### config.mk
export PLATFORM = ihp-sg13g2
export DESIGN_NAME = ldm_expander
export DESIGN_NICKNAME = d
export VERILOG_FILES = /design/src/rtl/ldm_expander.sv
export SDC_FILE = /design/constraint.sdc
export NUM_CORES = 1
export LEC_CHECK = 0
export BUFFER_PORTS_ARGS = -buffer_cell sg13g2_buf_2
export CAP_MARGIN = 20
export CORE_AREA = 24 24 181 184
export CTS_CLUSTER_SIZE = 5
export DETAILED_ROUTE_END_ITERATION = 8
export DIE_AREA = 0 0 205 208
export PLACE_DENSITY = 0.85
export SLEW_MARGIN = 20
export SYNTH_ARGS = -nofsm -noshare
export SYNTH_HDL_FRONTEND = slang
export SYNTH_SLANG_ARGS = --single-unit
### constraint.sdc
create_clock -name clk -period 3.3 [get_ports clk]
set_input_delay 0.33 -clock clk [delete_from_list [all_inputs] [get_ports clk]]
set_output_delay 0.33 -clock clk [all_outputs]
set_load 0.03 [all_outputs]
### src/rtl/ldm_expander.sv
// Pre-decode stage: splits ARM LDM/STM into single LDR/STR words (+ optional base writeback).
// Writeback generation is built only when LDM_EXPANDER_WB_EN is defined.
module ldm_expander (
   input  logic        clk,
   input  logic        rst,
   input  logic        flush,
   input  logic        in_valid,
   output logic        in_ready,
   input  logic [31:0] in_code,
   output logic        out_valid,
   input  logic        out_ready,
   output logic [31:0] out_code,
   output logic        out_last,
   output logic        out_user,
   output logic        busy
);

   typedef enum logic [1:0] {
      IDLE = 2'd0,
      XFER = 2'd1
`ifdef LDM_EXPANDER_WB_EN
      , WB = 2'd2
`endif
   } state_t;

   state_t             state;
   logic [3:0]         cond, rn;
   logic               l, s, wb_req, rn_pend;
   logic [15:0]        list, mask;
   logic signed [7:0]  base;
`ifdef LDM_EXPANDER_WB_EN
   logic               u;
   logic [4:0]         n;
`endif

   function automatic logic [4:0] popcnt(input logic [15:0] v);
      popcnt = 5'd0;
      for (int i = 0; i < 16; i++) popcnt = popcnt + {4'd0, v[i]};
   endfunction

   function automatic logic [3:0] low_idx(input logic [15:0] v);
      low_idx = 4'd0;
      for (int i = 15; i >= 0; i--) if (v[i]) low_idx = 4'(i);
   endfunction

   // Offset of a register is fixed by its ascending position in the full list,
   // even when its transfer is reordered.
   function automatic logic [31:0] xfer_word(input logic [3:0] c, input logic ld,
                                             input logic [3:0] b_rn, input logic [15:0] lst,
                                             input logic signed [7:0] b, input logic [3:0] rd);
      logic [4:0]        pos;
      logic signed [7:0] off;
      logic [7:0]        mag;
      pos = popcnt(lst & ((16'h1 << rd) - 16'h1));
      off = b + $signed({1'b0, pos, 2'b00});
      mag = off[7] ? 8'(-off) : 8'(off);
      return {c, 2'b01, 1'b0, 1'b1, ~off[7], 1'b0, 1'b0, ld, b_rn, rd, 4'h0, mag};
   endfunction

   logic              in_blk, in_l, in_rn_last, in_rn_pend, in_only, in_wb;
   logic [3:0]        in_rn, in_first;
   logic [15:0]       in_list, in_mask0, in_rest;
   logic [4:0]        in_n;
   logic [7:0]        n4;
   logic signed [7:0] in_base;

   always_comb begin
      in_blk     = (in_code[27:25] == 3'b100);
      in_list    = in_code[15:0];
      in_rn      = in_code[19:16];
      in_l       = in_code[20];
      in_n       = popcnt(in_list);
      n4         = {1'b0, in_n, 2'b00};
      in_rn_last = in_l & in_list[in_rn];
      in_mask0   = in_rn_last ? (in_list & ~(16'h1 << in_rn)) : in_list;
      in_first   = (in_mask0 != 16'd0) ? low_idx(in_mask0) : in_rn;
      in_rest    = in_mask0 & ~(16'h1 << in_first);
      in_rn_pend = in_rn_last && (in_mask0 != 16'd0);
      in_only    = (in_rest == 16'd0) && !in_rn_pend;
      case (in_code[24:23])
         2'b01:   in_base = 8'sd0;
         2'b11:   in_base = 8'sd4;
         2'b00:   in_base = $signed(8'd4 - n4);
         default: in_base = $signed(8'd0 - n4);
      endcase
`ifdef LDM_EXPANDER_WB_EN
      in_wb = in_code[21] & ~in_rn_last;
`else
      in_wb = in_code[21] & 1'b0;
`endif
   end

   logic        more, cur_pend, cur_only;
   logic [3:0]  cur_first;
   logic [15:0] cur_rest;

   always_comb begin
      more      = (mask != 16'd0) || rn_pend;
      cur_first = (mask != 16'd0) ? low_idx(mask) : rn;
      cur_rest  = mask & ~(16'h1 << cur_first);
      cur_pend  = rn_pend && (mask != 16'd0);
      cur_only  = (cur_rest == 16'd0) && !cur_pend;
   end

   assign in_ready = !rst && !flush && (state == IDLE) && (!out_valid || out_ready);

   always_ff @(posedge clk or posedge rst) begin
      if (rst) begin
         state     <= IDLE;
         out_valid <= 1'b0;
         out_code  <= 32'd0;
         out_last  <= 1'b0;
         out_user  <= 1'b0;
         busy      <= 1'b0;
         cond      <= 4'd0;
         rn        <= 4'd0;
         l         <= 1'b0;
         s         <= 1'b0;
         wb_req    <= 1'b0;
         rn_pend   <= 1'b0;
         list      <= 16'd0;
         mask      <= 16'd0;
         base      <= 8'sd0;
`ifdef LDM_EXPANDER_WB_EN
         u         <= 1'b0;
         n         <= 5'd0;
`endif
      end else if (flush) begin
         state     <= IDLE;
         out_valid <= 1'b0;
         busy      <= 1'b0;
      end else begin
         case (state)
            IDLE: begin
               if (in_valid && in_ready) begin
                  out_valid <= 1'b1;
                  out_user  <= 1'b0;
                  out_last  <= 1'b1;
                  if (in_blk && in_n != 5'd0) begin
                     out_code <= xfer_word(in_code[31:28], in_l, in_rn, in_list, in_base, in_first);
                     out_last <= in_only && !in_wb;
                     out_user <= in_code[22];
                     cond     <= in_code[31:28];
                     rn       <= in_rn;
                     l        <= in_l;
                     s        <= in_code[22];
                     wb_req   <= in_wb;
                     list     <= in_list;
                     base     <= in_base;
                     mask     <= in_rest;
                     rn_pend  <= in_rn_pend;
`ifdef LDM_EXPANDER_WB_EN
                     u        <= in_code[23];
                     n        <= in_n;
`endif
                     state    <= XFER;
                     busy     <= 1'b1;
                  end else if (in_blk) begin
                     out_code <= {in_code[31:28], 28'h1A00000};
                  end else begin
                     out_code <= in_code;
                  end
               end else if (out_ready) begin
                  out_valid <= 1'b0;
               end
            end
            XFER: begin
               if (out_ready) begin
                  if (more) begin
                     out_code <= xfer_word(cond, l, rn, list, base, cur_first);
                     out_last <= cur_only && !wb_req;
                     mask     <= cur_rest;
                     rn_pend  <= cur_pend;
                  end
`ifdef LDM_EXPANDER_WB_EN
                  else if (wb_req) begin
                     out_code <= {cond, 2'b00, 1'b1, (u ? 4'b0100 : 4'b0010), 1'b0,
                                  rn, rn, 4'h0, 1'b0, n, 2'b00};
                     out_last <= 1'b1;
                     out_user <= s;
                     state    <= WB;
                  end
`endif
                  else begin
                     out_valid <= 1'b0;
                     state     <= IDLE;
                     busy      <= 1'b0;
                  end
               end
            end
`ifdef LDM_EXPANDER_WB_EN
            WB: begin
               if (out_ready) begin
                  out_valid <= 1'b0;
                  state     <= IDLE;
                  busy      <= 1'b0;
               end
            end
`endif
            default: state <= IDLE;
         endcase
      end
   end

endmodule

==> flow_summary.ini, run 1 <==
[timing]
timing.final.max_slew_violations = 0
max_slew.worst_pin.slew_ns = 0.478
fin_worst_hold_slack_ns = 0.204
timing.final.crit_period_ns = 3.30
setup-tns-final_ns = 0
grt_setup_unrepaired = true
final_critical_path_setup_slack_ns = 0.00402
finClkSkew_ns = 0.00569
slew-limit-headroom_pct = 80.9
max_freq_mhz = 303
post-route-period-util_pct = 99.9
fanout_violations = 1
final_hold_viols = 0
final_setup_viols = 0

[detailed_routing]
routedLengthmetal2_mm = 16.3
route.metal4.wl_mm = 3.69
viasPerCell = 7.10
route.detailed.drc = 0
drtAntennaViolNets = 0
first_pass_iters = 5
detail_route.wirelength_mm = 34.4
route.vias.total = 8644
wire_length_on_metal3_mm = 14.3
routedWlPerCell_um = 28.2
drt-initial-drc-count = 789

[synth]
synth.yosys.warnings = 1
synthFlopType = dfrbpq_1
synth_sequential_area_ratio_pct = 29.2
syn_avg_cell_area_um2 = 12.6
ys_seq_elements = 81
ys_types = 35
syn-cell-area_mm2 = 0.0136
syn_inst_count = 1078
syn-num-nets = 1115

[power_and_ir_drop]
leakagePower_nw = 659
seqPwrFrac_pct = 36.8
pwr-share-comb_pct = 41.9
power-per-cell-area_mw_per_mm2 = 331
power.internal_mw = 3.27
power.net_switching_mw = 1.81
swShare_pct = 35.6
p_clk_share_pct = 21.3
power.ir.vdd_worst_mv = 5.10
total_power_mw = 5.08

[clocking]
tritoncts.num_buffers = 17
cts_max_level = 4
cts.clk_slew.worst_paths_ns = 0.03
cts_tree = done
ctsHoldBuffers = 0
tritoncts_num_sinks = 81
cts_root_buffer = buf_8
later_pin_clock_latency_in_the_skew_report_ns = 0.30
cts_buffer_depth = 2

[critical_path]
worst-r2r-setup-slack_ns = 0.004
crit_path_end_kind = flip-flop
startpoint_type = flip-flop
r2r.worst_path.cells = 21
worst-endpoint-required_ns = 3.48
r2r_start = mask[14]
crit_arrival_ns = 3.47
crit-reg2reg-capture = out_code[6]
worstPathMaxFanout = 7
path_class = reg2reg

[floorplan]
nWellTaps = 0
die_area_mm2 = 0.0426
floorplan.die.width_um = 205
fp.coreArea_mm2 = 0.0243
floorplan.rows = 41
top_level_ports = 74
die_height_um = 208
initial_core_util_pct = 55.8

[global_routing]
groute.usage.overall_pct = 10.3
initial_antenna_violation_count = 0
vias_in_the_first_global_route = 7850
grt_overflow = 0
first_pass_grt_wire_length_mm = 51.7
grt_max_degree = 17

[hold_path]
whs_path_depth = 3
min_from = in_code[22]
min_delay_worst_endpoint = out_code[22]
hold_path.class = in2reg

[final_layout]
layout.cells.non_filler = 1218
drive_gt1_share_pct = 11.9
flow.area_growth_from_synthesis_pct = 13.0
ant_diodes = 0
net_count_of_the_finished_layout = 1242

[place]
placed_cells = 1155
port-buffer-count = 73
place.detailed.hpwl_mm = 26.1
pre_cts_ws_ns = -0.148
gp_congestion = 0.535

[job]
max_cap_viol_count = 0

[run_status]
failing_checks = fanout limit
status = finished, violations left
## timing repair
action | 4_1_cts | 5_1_grt
pin swaps | 4 | 31
setup endpoints to repair | 5 | 5
setup buffers | 4 | 27
gates resized for setup | 3 | 35
## metrics by stage
stage          cell area (µm²)  utilization [%]
3_3_place_gp             14100             58.1
5_1_grt                  15400             63.1
3_5_place_dp             14100             58.1
4_1_cts                  15000             61.7
2_1_floorplan            13600                -
6_report                 15400             63.1
## flip-flops by register name (all words and copies together), names as in the netlist
name / cells
out_code: 32
mask: 15
out_last: 1
busy: 1
l: 1
out_valid: 1
rn: 4
list: 15
rn_pend: 1
out_user: 1
cond: 4
base: 5
## worst max-delay path, cell delays in order, from the launching register on
cell and delay [ns]:
dfrbpq_2 0.20, buf_8 0.08, or4_1 0.25, nor2_2 0.10, nand3_1 0.11, buf_2 0.13, buf_2 0.09, a21o_1 0.11
a21o_1 0.10, a22oi_1 0.12, xnor2_1 0.20, xor2_1 0.19, buf_1 0.11, mux2_2 0.20, nor4_2 0.18, nor4_2 0.09
nand3_1 0.08, a22oi_1 0.13, or3_2 0.25, o21ai_1 0.12, nand4_1 0.17, a21o_1 0.16
## power groups by stage
| stage | combinational [mW] | clock [mW] | sequential [mW] |
|---|---|---|---|
| 2_1_floorplan | 1.47 | 0 | 1.87 |
| 3_3_place_gp | 1.85 | 0 | 1.85 |
| 3_5_place_dp | 1.90 | 0 | 1.86 |
| 4_1_cts | 1.94 | 1.09 | 1.85 |
| 5_1_grt | 2.31 | 1.13 | 1.89 |
| 6_report | 2.13 | 1.08 | 1.87 |
## final cells by class
class	instances	area, µm²
multi-input cells	822	8380
repair buffers	221	1830
clock inverters	15	81.6
clock buffers	17	749
inverters	62	337
flip-flops and latches	81	3980
fillers	1233	8970
## how the worst max path moves through the flow
stage,start,end,slack (ns),depth (start not counted)
2_1_floorplan,mask[5],out_code[4],0.21,23
3_3_place_gp,mask[11],out_code[6],0.04,17
3_5_place_dp,mask[11],out_code[3],-0.15,18
4_1_cts,mask[14],out_code[3],0.004,20
5_1_grt,mask[14],out_code[4],-0.14,21
6_report,mask[14],out_code[6],0.004,21
## cells by family after synthesis
kind of cell              after synthesis  share of synthesized area (%)
and+or+nand+nor                       434                           28.7
AOI/OAI and AO/OA                     314                           23.5
buffers and inverters                 175                           9.77
DFF                                    81                           29.2
xor gates and xnor gates               50                           5.34
muxes                                  24                           3.50
## synth_stat cells, types with 14 or more instances
cell / instances / area (µm²)
a21o_1: 40 / 508
a21oi_1: 75 / 680
a221oi_1: 29 / 421
a22oi_1: 20 / 217
and2_1: 31 / 281
buf_1: 90 / 653
dfrbpq_1: 81 / 3970
inv_1: 62 / 337
mux2_1: 22 / 399
nand2_1: 107 / 777
nand2b_1: 29 / 263
nand3_1: 38 / 345
nand4_1: 14 / 152
nor2_1: 84 / 610
nor3_1: 39 / 354
nor4_1: 15 / 163
o21ai_1: 149 / 1350
xnor2_1: 47 / 682
## layer usage
metal / track usage [%] / share of wire, %
Metal5: 0 / 0.21
Metal4: 1.00 / 11
Metal3: 15.1 / 42
Metal2: 26.5 / 47
## cell usage in the layout, fill, tap and decap left out, types with 29 or more instances in the layout
cell      count
nand3_1      38
nand2_1     104
nor2_1       83
a221oi_1     29
o21ai_1     149
xnor2_1      47
inv_1        77
a21o_1       37
buf_1       129
nor3_1       39
dfrbpq_1     75
and2_1       29
a21oi_1      71
buf_2        87
No activity file was read; power rests on OpenSTA's default activity.
==> run 2, diff against run 1 <==
Settings changed: CAP_MARGIN 20 to not set, CTS_BUF_LIST set to sg13g2_buf_16.
==> run 2 against run 1 <==
The run ends with fanout limit, setup timing unresolved. Critical path type unchanged. Utilization up 0.16 points. Critical path depth grew 1. Sequential cell count did not move. Sequential power about the same. Hold slack better by 0.079 ns.
==> flow_summary.ini, run 2 (same netlist as run 1, synthesis figures left out) <==
[place]
gp_congestion = 0.535
port-buffer-count = 73
place.detailed.hpwl_mm = 26.1
placed_cells = 1155
placed_area_mm2 = 0.0141

[detailed_routing]
drt-initial-drc-count = 811
route.vias.total = 8600
route.detailed.drc = 0
routedWlPerCell_um = 28.2
viasPerCell = 7.05
detail_route.wirelength_mm = 34.4
drtAntennaViolNets = 0
first_pass_iters = 5

[final_layout]
layout_common_cells = o21ai_1, buf_1, nand2_1
net_count_of_the_finished_layout = 1244
largest_registers = out_code: 32 flops, list: 15 flops, mask: 15 flops
flow.area_growth_from_synthesis_pct = 13.3
ant_diodes = 0
drive_gt1_share_pct = 12.0
max_flop_register = out_code
largest_register_ffs = 32
layout.cells.non_filler = 1220
final_common_cell = o21ai_1
final_core_utilization_pct = 63.3
final_cell_area_mm2 = 0.0154

[floorplan]
die_area_mm2 = 0.0426
top_level_ports = 74
fp.coreArea_mm2 = 0.0243
initial_core_util_pct = 55.8
floorplan.rows = 41
nWellTaps = 0
die_height_um = 208
floorplan.die.width_um = 205

[global_routing]
groute.usage.overall_pct = 10.3
first_pass_grt_wire_length_mm = 51.9
initial_antenna_violation_count = 0
grt_max_degree = 17
vias_in_the_first_global_route = 7869
grt_overflow = 0

[critical_path]
path_class = reg2reg
worst-endpoint-required_ns = 3.40
worst-r2r-setup-slack_ns = -0.003
worstPathMaxFanout = 7
crit_path_end_kind = flip-flop
startpoint_type = flip-flop
crit_arrival_ns = 3.40

[clocking]
tritoncts_num_sinks = 81
tritoncts.num_buffers = 17
ctsHoldBuffers = 0
cts_buffer_depth = 2
cts_root_buffer = buf_16
cts_tree = done
later_pin_clock_latency_in_the_skew_report_ns = 0.22
cts_max_level = 4
cts.clk_slew.worst_paths_ns = 0.02

[timing]
final_critical_path_setup_slack_ns = -0.00331
grt_setup_unrepaired = true
finClkSkew_ns = 0.00630
setup-tns-final_ns = -0.00331
final_setup_viols = 1
max_freq_mhz = 303
timing.final.crit_period_ns = 3.30
fanout_violations = 1
final_hold_viols = 0
timing.final.max_slew_violations = 0
max_slew.worst_pin.slew_ns = 0.456
post-route-period-util_pct = 100
slew-limit-headroom_pct = 81.8

[hold_path]
hold_path.class = reg2reg

[power_and_ir_drop]
leakagePower_nw = 656
power.ir.vdd_worst_mv = 5.13
total_power_mw = 5.10
power-per-cell-area_mw_per_mm2 = 331

[run_status]
failing_checks = fanout limit, setup timing
status = finished, violations left

[job]
max_cap_viol_count = 0
==> run 2: stage by stage <==
stage | setup slack, ns | hold slack (ns)
after detailed placement | -0.148 | 0.277
after global placement | 0.0394 | 0.270
after global routing | -0.144 | 0.276
after CTS | 0.00336 | 0.268
final | -0.00331 | 0.282
after floorplan | 0.205 | 0.263
==> run 2: what timing repair did <==
action	CTS	global route
resized for setup	3	36
endpoints found under the setup margin	5	5
pin swaps	4	30
setup buffers	4	29
==> run 2: area by class of cell <==
| type | count | area [µm²] |
|---|---|---|
| inverters | 62 | 337 |
| fillers | 1233 | 8940 |
| flip-flops and latches | 81 | 3980 |
| clock buffers | 17 | 771 |
| repair buffers | 223 | 1840 |
| multi-input cells | 822 | 8380 |
| clock inverters | 15 | 81.6 |
==> run 2: path summary, 6_finish.rpt <==
path                       startpoint           end  cells after the start
min                          out_user      out_user                      2
max                          mask[14]   out_code[6]                     22
min in group asynchronous         rst  out_code[25]                      2
max reg2reg                  mask[14]   out_code[6]                     22
min reg2reg                  out_user      out_user                      2
max in group asynchronous         rst       mask[2]                      6
==> run 2: metal layers <==
metal / global-route usage, % / vias up / wire, µm
Metal1: - / 4064 / -
Metal2: 26.7 / 3989 / 16500
Metal3: 15.2 / 536 / 14400
Metal4: 0.916 / 11 / 3430
Metal5: 0 / - / 31
==> run 2: power breakdown <==
part | switching, mW | internal [mW]
registers | 0.177 | 1.69
logic | 1.28 | 0.843
clock network | 0.347 | 0.756
total | 1.81 | 3.29
==> run 2: worst max-delay path: stages (launching register included) <==
cell and delay (ns):
dfrbpq_2 0.19, buf_8 0.08, or4_1 0.26, nor2_2 0.10, nand3_1 0.11, buf_2 0.13, buf_2 0.09, a21o_1 0.11
a21o_1 0.10, a22oi_1 0.12, xnor2_1 0.20, xor2_1 0.19, buf_1 0.11, mux2_2 0.20, nor4_2 0.18, nor4_2 0.09
nand3_1 0.08, a22oi_1 0.13, or3_2 0.25, buf_1 0.10, nand3_1 0.05, nand4_1 0.15, a21o_1 0.16
